## src/rtl/phase_sequencer.sv

```systemverilog
// rtl/phase_sequencer.sv - one-hot machine-cycle phase generator with run/step control
module phase_sequencer #(
  parameter int NUM_PHASES = 4,
  parameter int DIV        = 1,
  parameter int CNT_W      = 16
) (
  input  logic                          clk,
  input  logic                          rst_n,
  input  logic                          run,
  input  logic                          step,
  output logic [0:NUM_PHASES-1]         phase,
  output logic [$clog2(NUM_PHASES)-1:0] stage,
  output logic                          phase_start,
  output logic                          cycle_end,
  output logic [CNT_W-1:0]              cycle_count,
  output logic                          halted
);

  localparam int STAGE_W = $clog2(NUM_PHASES);
  localparam int DIV_W   = (DIV > 1) ? $clog2(DIV) : 1;

  localparam logic [1:0] S_HALTED = 2'd0;
  localparam logic [1:0] S_RUN    = 2'd1;
  localparam logic [1:0] S_STEP   = 2'd2;

  localparam logic [0:NUM_PHASES-1] FIRST_PHASE = {1'b1, {(NUM_PHASES-1){1'b0}}};

  logic [1:0]            r_state;
  logic [0:NUM_PHASES-1] r_phase;
  logic [STAGE_W-1:0]    r_stage;
  logic [DIV_W-1:0]      r_div;
  logic [CNT_W-1:0]      r_count;

  logic w_halted;
  logic w_div_last;
  logic w_stage_last;

  assign w_halted     = (r_state == S_HALTED);
  assign w_div_last   = (r_div == DIV_W'(DIV - 1));
  assign w_stage_last = (r_stage == STAGE_W'(NUM_PHASES - 1));

  always_ff @(posedge clk or negedge rst_n) begin
    if (!rst_n) begin
      r_state <= S_HALTED;
      r_phase <= '0;
      r_stage <= '0;
      r_div   <= '0;
      r_count <= '0;
    end else begin
      case (r_state)
        S_HALTED: begin
          if (run || step) begin
            r_state <= run ? S_RUN : S_STEP;
            r_phase <= FIRST_PHASE;
            r_stage <= '0;
            r_div   <= '0;
          end
        end
        S_RUN, S_STEP: begin
          if (w_div_last) begin
            r_div <= '0;
            if (w_stage_last) begin
              // Cycle boundary: run alone decides whether another cycle follows.
              r_count <= r_count + CNT_W'(1);
              r_stage <= '0;
              if (run) begin
                r_state <= S_RUN;
                r_phase <= FIRST_PHASE;
              end else begin
                r_state <= S_HALTED;
                r_phase <= '0;
              end
            end else begin
              r_stage <= r_stage + STAGE_W'(1);
              r_phase <= r_phase >> 1;
            end
          end else begin
            r_div <= r_div + DIV_W'(1);
          end
        end
        default: begin
          r_state <= S_HALTED;
          r_phase <= '0;
          r_stage <= '0;
          r_div   <= '0;
        end
      endcase
    end
  end

  assign phase       = r_phase;
  assign stage       = r_stage;
  assign halted      = w_halted;
  assign cycle_count = r_count;
  assign phase_start = !w_halted && (r_div == '0);
  assign cycle_end   = !w_halted && w_stage_last && w_div_last;

endmodule

```

## config.mk

```make
export PLATFORM = asap7
export DESIGN_NAME = phase_sequencer
export DESIGN_NICKNAME = d
export VERILOG_FILES = /design/src/rtl/phase_sequencer.sv
export SDC_FILE = /design/constraint.sdc
export NUM_CORES = 1
export LEC_CHECK = 0
export BUFFER_PORTS_ARGS = -buffer_cell BUFx2_ASAP7_75t_R
export CAP_MARGIN = 20
export CORE_ASPECT_RATIO = 1.4
export CORE_MARGIN = 3
export CORE_UTILIZATION = 45
export CORNER = BC
export CTS_CLUSTER_DIAMETER = 30
export DETAILED_ROUTE_END_ITERATION = 8
export GPL_ROUTABILITY_DRIVEN = 0
export PLACE_DENSITY = 0.72
export SETUP_SLACK_MARGIN = 15.0
export SLEW_MARGIN = 5
export SYNTH_ARGS = -nofsm -noshare
export SYNTH_HDL_FRONTEND = slang
export SYNTH_SLANG_ARGS = --single-unit
```

## constraint.sdc

```tcl
# times in ps, capacitances in fF
create_clock -name clk -period 540 [get_ports clk]
set_clock_uncertainty 15 [all_clocks]
set_input_delay 81 -clock clk [delete_from_list [all_inputs] [get_ports clk]]
set_output_delay 81 -clock clk [all_outputs]
set_load 5 [all_outputs]
```

* Word-level counts from Yosys, hierarchy flattened
Cells that the tools add are included.
Word-level totals: register bits after elaboration 25, input bits 4
Operators by class: add/subtract/negate cells 3, equality and inequality tests 6, multiplexer cells 18, bitwise logic cells 1, reductions and logical operators 10
Operators with widths (number):
- 16-bit by 1-bit adder with 16-bit output, second input constant | 1
- 4-bit 2-to-1 mux | 4
- 2-bit 2-to-1 mux | 7
- 2-bit case mux with 2 select lines | 2
- 4-bit case mux with 2 select lines | 1
- 3-bit AND reduction | 2
- 2-bit equality test, second input constant | 2
- 2-bit inequality test, second input constant | 2
- 1-bit logical AND | 3
- 1-bit 2-to-1 mux | 3
- 2-bit by 1-bit adder with 2-bit output, second input constant | 1
- 2-bit by 1-bit equality test with 1-bit output, second input constant | 1
- 2-bit logical NOT | 1
- 2-bit by 1-bit inequality test with 1-bit output, second input constant | 1
- 1-bit case mux with 2 select lines | 1
- 2-bit AND reduction | 1
- 2-bit OR reduction | 1
- 1-bit adder, second input constant | 1
- 1-bit logical NOT | 1
- 1-bit logical OR | 1
- 1-bit inverter | 1

* Logic depth before layout (Yosys ltp)
Gate-level depths: netlist (run 1).
depth after elaboration 4, mapped depth 6

* Least setup slack after synthesis (run 1)
Ideal clock, no wire load.
path type flip-flop to output port, from reg r_state[0], to out halted, data arrival time 118.2 ps, slack 325.8 ps, cell stages (with the launch flop) 3, path buffers 0, cell sequence DFFASRHQNx1 > NAND2x1 > INVx1
Between the ends: longest elaborated chain between the ends 1
RTL lines:
- start, declared | line 28 | logic [1:0] r_state;
- start signal, assigned | line 53 | r_state <= run ? S_RUN : S_STEP;
- 2-bit logical NOT | line 38 | assign w_halted = (r_state == S_HALTED);
- end, declared | line 16 | output logic halted
Every way passes these cells.

* Final worst setup path (run 1)
from reg r_state[1], to out cycle_end
Between the ends: longest elaborated chain between the ends 4
RTL lines:
- 2-bit logical NOT | line 38
- 1-bit logical NOT | line 96 | assign cycle_end = !w_halted && w_stage_last && w_div_last;
- 1-bit logical AND (2 in a row) | line 96
- end, declared | line 14 | output logic cycle_end,
Every way passes these cells.

==> summary.md, run 1 <==
| Metric | Value |
|---|---|
| Synth area leader | `DFFASRHQNx1` |
| Vias per Instance | `around 5.1` |
| Leakage | `roughly 0.010 uW` |
| PnR worst setup slack | `around 280 ps` |
| Register area share after synthesis | `between 50% and 60%` |
| Clock Latency Late Sink | `~35 ps` |
| N_diodes | `0` |
| Slew headroom | `74.6%` |
| Maximum vdd drop | `roughly 2900 uV` |
| Crit-path cells | `NAND2x1 > AND2x2 > BUFx2` |
| Crit path capture | `cycle_end` |
| Die Y | `about 13 um` |
| Net switching power figure | `between 100 and 150 uW` |
| Hold Crit Class | `flip-flop to flip-flop` |
| Post-DR wirelength/cell | `1.60 um` |
| Top post-synthesis cells by area | `DFFASRHQNx1 51%, XNOR2x1 6.8%, INVx1 6.3%, XNOR2x2 6.2%, AND2x2 3.4%` |
| WS Path Type | `flip-flop to primary output` |
| R2r setup slk | `314 ps` |
| Die area | `153 um^2` |
| Clock root buffer | `BUFx2` |
| Place WS | `around 320 ps` |
| Crit path from | `r_state[1]` |
| Post-Synthesis Cells | `approximately 120` |
| Clk pwr share | `between 10 and 15%` |
| Detailed Route WL | `roughly 350 um` |
| Clock sink count | `24` |
| CP bufs+invs | `1` |
| CTS tree | `built` |
| Post-CTS sizing | `0` |
| Post-CTS setup repair buffer count | `0` |
| CP max-delay cell | `DFFASRHQNx1` |
| Ys async rst share | `100%` |
| Period utilization | `a little under half` |
| Ys Warns | `1` |
| Top cells by count, synth | `26 x INVx1, 24 x DFFASRHQNx1, 7 x AND2x2, 7 x XNOR2x1, 7 x XNOR2x2` |
| Row cnt | `26` |
| Final ANT Viol Nets | `0` |
| Final Hold Vio Count | `0` |
| Register share of total power | `approximately two fifths` |
| Outcome | `completed` |
| Crit-path leading delay family | `flip-flops` |
| Global Route Usage Sum | `a little under 3%` |
| Share of cells above drive strength 1 | `33.5%` |
| Critical path depth | `3` |
| R2r startpoint | `r_state[1]` |
| Syn avg cell area | `approximately 0.15 um^2` |
| Worst Tran Pin Value | `81.4 ps` |
| Synth unique cells | `22` |
| Crit Path Max Fanout | `7` |
| Vias in the first global route | `approximately 1.1k` |
| First-pass GRT wire length | `roughly 570 um` |
| Fillers | `214` |
| Hold_buf cts | `0` |
| FF-to-FF path depth | `4` |
| Core Box Area | `37.1 um^2` |
| Routed wl M4 | `approximately 50 um` |
| TNS Setup | `0 ps` |
| Post-synthesis cell area | `around 18 um^2` |
| Post-synth top area share | `between 50% and 60%` |
| Sw frac | `approximately 46%` |
| CP max stage delay | `65 ps` |
| Drt pass-1 iters | `3` |
| Area growth syn-to-layout | `24.2%` |
| Longest Clk Path Bufs | `2` |
| Combinational share of power | `around half` |
| Initial Util | `between 40% and 50%` |
| Placed cells | `roughly 220` |
| Startpoint types | `flip-flop` |
| R2R Path End | `cycle_count[15]` |
| Number of buffers created by CTS | `3` |
| Global route overflow | `0` |
| Routed wl M3 | `roughly 170 um` |
| Number of synthesized register bits | `24` |
| Post-layout min period | `between 200 and 300 ps` |
| PwrDens | `approximately 11000 nW/um^2` |
| Non-Filler Instances | `approximately 220` |
| CP Capture Type | `primary output` |
| DRC | `0` |
| Maxcap violations | `0` |
| Port bufs | `28` |
| Library cell with the highest instance count after synthesis | `INVx1` |
| H-tree Lvls | `1` |
| WL M2 | `between 100 and 150 um` |
| RSZ-0062 raised after global routing | `false` |
| Internal | `133 uW` |
| Post-synth top flop | `DFFASRHQNx1` |
| Slew Viols, Final | `0` |
| CP required | `444 ps` |
| First DRT Iteration DRCs | `23` |
| I/O Pins | `29` |
| Critical Path AT | `roughly 160 ps` |
| Pin count of the biggest net entering global routing | `25` |
| Worst-path clk slew | `roughly 28 ps` |
| Die Wd | `roughly 11 um` |
| Final setup viols | `0` |
| # nets final | `approximately 170` |
| Vias | `roughly 1.1k` |
| DP HPWL | `roughly 290 um` |
| F_max | `3.87 GHz` |
==> flip-flops by register name, indices dropped and copies added (netlist names) <==
register and count:
cycle_count 16, phase 4, r_state 2, stage 2
==> worst min-delay path by stage <==
| stage | start | endpoint | depth (start not counted) |
|---|---|---|---|
| 3_3_place_gp | cycle_count[15] | cycle_count[15] | 2 |
| 5_1_grt | cycle_count[15] | cycle_count[15] | 2 |
| 4_1_cts | cycle_count[15] | cycle_count[15] | 2 |
| 2_1_floorplan | phase[3] | phase[3] | 1 |
| 6_report | cycle_count[15] | cycle_count[15] | 2 |
| 3_5_place_dp | cycle_count[15] | cycle_count[15] | 2 |
==> metal layers <==
| metal | global-route usage, % | part of all wire, % |
|---|---|---|
| M5 | 0.866 | 3.7 |
| M4 | 2.16 | 14 |
| M2 | 5.74 | 33 |
| M6 | 0 | 0 |
| M7 | 0 | 0 |
| M3 | 5.71 | 49 |
==> worst register-to-register path, stage by stage, from the launching register on <==
cell         delay (ps)
DFFASRHQNx1          65
XNOR2x1              35
OR3x1                46
OR5x1                41
XNOR2x1              10
==> cell type report <==
class / instances / area (um^2) / area share (%)
sequential: 24 / 9.10 / 40.8
tap: 52 / 1.52 / 6.79
multi-input combinational: 62 / 7.26 / 32.5
inverter: 26 / 1.14 / 5.09
clock buffer: 3 / 0.219 / 0.980
tie: 24 / 1.05 / 4.70
timing repair buffer: 28 / 2.04 / 9.14
==> cells in the final DEF (no fill, tap or decap), drive strengths merged <==
| cell type | count |
|---|---|
| AND2 | 7 |
| AND3 | 2 |
| AND4 | 1 |
| AO21 | 2 |
| AOI211 | 3 |
| BUF | 31 |
| DFFASRHQN | 24 |
| INV | 26 |
| NAND2 | 2 |
| NOR2 | 5 |
| OA21 | 6 |
| OAI21 | 3 |
| OR2 | 2 |
| OR3 | 8 |
| OR4 | 3 |
| OR5 | 4 |
| TIEHI | 24 |
| XNOR2 | 14 |
==> stage by stage <==
stage | area [um^2] | util, % | hold slack (ps) | total power [uW]
after global placement | 22.1 | 59.5 | 27.1 | 221
after detailed placement | 22.1 | 59.5 | 26.9 | 224
after global routing | 22.3 | 60.1 | 29.2 | 258
after CTS | 22.3 | 60.1 | 27.3 | 250
after floorplan | 19.0 | - | 26.8 | 198
final | 22.3 | 60.1 | 27.0 | 246
==> power by group through the flow <==
| stage | sequential (uW) | combinational, uW | clock, uW |
|---|---|---|---|
| floorplan | 88.8 | 109 | 0 |
| global placement | 94.5 | 126 | 0 |
| detailed placement | 95.9 | 128 | 0 |
| CTS | 94.2 | 128 | 27.2 |
| global route | 95.7 | 133 | 29.9 |
| finish | 93.9 | 126 | 26.7 |
==> cells by family (layout without fill, tap and decap cells) <==
kind of cell / count (synthesis) / count (layout) / synth area share [%]
DFF: 24 / 24 / 50.6
other: 1 / 24 / 0.243
buffers and inverters: 29 / 57 / 8.76
xor gates and xnor gates: 14 / 14 / 13.1
and+or+nand+nor: 34 / 34 / 18.1
AOI/OAI and AO/OA: 14 / 14 / 9.25
Power figures use the tool's default switching activity.
==> run 2, diff against run 1 <==
- clock period: 540 -> 270 ps (I/O delays scaled with it)
==> run 2 against run 1 <==
Sequential cell count unchanged. Design area grew 0.33%. First-iteration DRC count is 65% higher. Critical path type is now flip-flop to flip-flop. Largest cell class unchanged. Critical path depth is 1 higher. Non-clock buffer count rose by 1. Largest power group unchanged. Clock power up 99%. Combinational power rose by 99%.
==> summary.md, run 2 (synthesis gave the netlist of run 1 again) <==
| Metric | Value |
|---|---|
| Outcome | `completed` |
| Number of buffers created by CTS | `3 (unchanged)` |
| Vias in the first global route | `1111 (+1.6%)` |
| Worst-path clk slew | `28 ps (about the same)` |
| CP max stage delay | `65 ps (about the same)` |
| R2R Path End | `cycle_count[15]` |
| Crit-path cells | `XNOR2x1 > OR3x1 > OR5x1 > XNOR2x1` |
| Final ANT Viol Nets | `0 (unchanged)` |
| Initial Util | `48.4% (unchanged)` |
| Row cnt | `26 (unchanged)` |
| Startpoint types | `flip-flop` |
| H-tree Lvls | `1 (unchanged)` |
| TNS Setup | `0 ps (unchanged)` |
| DP Area | `22.1 um^2 (unchanged)` |
| First DRT Iteration DRCs | `38 (+65%)` |
| Pin count of the biggest net entering global routing | `25 (unchanged)` |
| Commonest non-fill, non-tap cell in the layout | `BUFx2` |
| Slew Viols, Final | `0 (unchanged)` |
| Die area | `153 um^2 (unchanged)` |
| Final Hold Vio Count | `0 (unchanged)` |
| Cell mode on critical path | `XNOR2x1` |
| Leakage | `0.0100 uW (+0.44%)` |
| R2r setup slk | `45 ps (-270 ps)` |
| Final Util | `60.3% (+0.20 points)` |
| Final setup viols | `0 (unchanged)` |
| Crit Path Max Fanout | `9 (+2)` |
| Vias | `1130 (+1.2%)` |
| Period utilization | `83.5%` |
| WS Path Type | `flip-flop to flip-flop` |
| # nets final | `174 (+0.58%)` |
| Die Y | `13.5 um (unchanged)` |
| Critical Path AT | `233 ps (+71 ps)` |
| Commonest non-fill, non-tap cells in the layout | `32 x BUFx2, 26 x INVx1, 24 x DFFASRHQNx1, 24 x TIEHIx1` |
| N_diodes | `0 (unchanged)` |
| Post-layout min period | `225 ps` |
| DRC | `0 (unchanged)` |
| Area growth syn-to-layout | `24.6%` |
| Slew headroom | `75.2% (+0.67 points)` |
| Crit-path leading delay family | `simple AND/OR/NAND/NOR gates` |
| Hold Crit Class | `primary input to async pin` |
| R2r startpoint | `r_state[1]` |
| PnR worst setup slack | `44.5 ps (-237 ps)` |
| Post-route cell area | `22.4 um^2 (+0.33%)` |
| Crit path from | `r_state[1]` |
| Place WS | `49.6 ps (-270 ps)` |
| Max FFs per register | `16 (unchanged)` |
| Die Wd | `11.3 um (unchanged)` |
| FF-to-FF path depth | `4 (unchanged)` |
| CP Capture Type | `flip-flop` |
| RSZ-0062 raised after global routing | `false` |
| F_max | `4.43 GHz` |
| CP max-delay cell | `DFFASRHQNx1` |
| Worst Tran Pin Value | `79.3 ps (-2.13 ps)` |
| I/O Pins | `29 (unchanged)` |
| Global route overflow | `0 (unchanged)` |
| Vias per Instance | `5.14 (+0.70%)` |
| Global Route Usage Sum | `2.98% (+0.027 points)` |
| First-pass GRT wire length | `583 um (+1.6%)` |
| Maxcap violations | `0 (unchanged)` |
| Crit path capture | `cycle_count[15]` |
| CP bufs+invs | `0 (-1)` |
| Drt pass-1 iters | `2 (-1)` |
| Hold WS | `8.58 ps (-18.4 ps)` |
| Longest Clk Path Bufs | `2 (unchanged)` |
| Port bufs | `28 (unchanged)` |
| Critical path depth | `4 (+1)` |
| DP HPWL | `299 um (+2.4%)` |
| PwrDens | `21900 nW/um^2 (+99%)` |
| Clock sink count | `24 (unchanged)` |
| CP required | `277 ps (-167 ps)` |
| CTS tree | `built` |
| Core Box Area | `37.1 um^2 (unchanged)` |
| Post-DR wirelength/cell | `1.62 um (+0.96%)` |
| Detailed Route WL | `356 um (+1.4%)` |
| Maximum vdd drop | `6870 uV (+130%)` |
| Clock Latency Late Sink | `35 ps (about the same)` |
| Clock root buffer | `BUFx2` |
| Share of cells above drive strength 1 | `33.9% (+0.40 points)` |
[run 2: cell count changes in the layout (fill, tap and decap cells not counted), sizes merged]
cell,previous run,this run
BUF,31,32
[run 2: worst min-delay path by stage]
stage                     slack [ps]         endpoint       startpoint  depth (start not counted)
final                              9   cycle_count[6]            rst_n                          2
after global routing               6   cycle_count[6]            rst_n                          2
after CTS                          9   cycle_count[5]            rst_n                          2
after detailed placement          28         phase[1]         phase[0]                          1
after global placement            27  cycle_count[15]  cycle_count[15]                          2
after floorplan                    9   cycle_count[0]            rst_n                          0
[run 2: power by group]
part	internal, uW	switching, uW	total, uW
combinational	106	145	251
clock	15.3	37.7	53.0
sequential	145	42.4	187
total	266	225	491
[run 2: final cells by class]
class / instances / area, um^2
clock buffers: 3 / 0.219
multi-input cells: 62 / 7.26
fillers: 209 / 14.8
inverters: 26 / 1.14
repair buffers: 29 / 2.11
tie cells: 24 / 1.05
well taps: 52 / 1.52
flip-flops and latches: 24 / 9.10
[run 2: what timing repair did]
action                                 CTS  global route
resized for setup                        0             0
setup buffers                            0             0
hold buffers                             1             0
endpoints found under the hold margin   24             0
[run 2: through the flow]
step	power [uW]	cells
after detailed placement	445	216
after CTS	499	220
after global routing	517	220
after floorplan	395	139
final	491	220
after global placement	441	216
[run 2: layer usage]
layer	up-vias	wire, um	GRT usage (%)	part of all wire [%]
M1	435	-	-	-
M3	66	183	6.03	51
M6	0	0	0	0
M2	613	111	5.69	31
M4	16	51	2.10	14
M7	-	0	0	0
M5	0	9	0.709	2.5
[run 2: worst register-to-register path, delay by kind of cell (launching register included)]
| kind | cells | stage delay (ps) |
|---|---|---|
| flops | 1 | 65 |
| simple gates | 2 | 87 |
| xor+xnor | 2 | 46 |
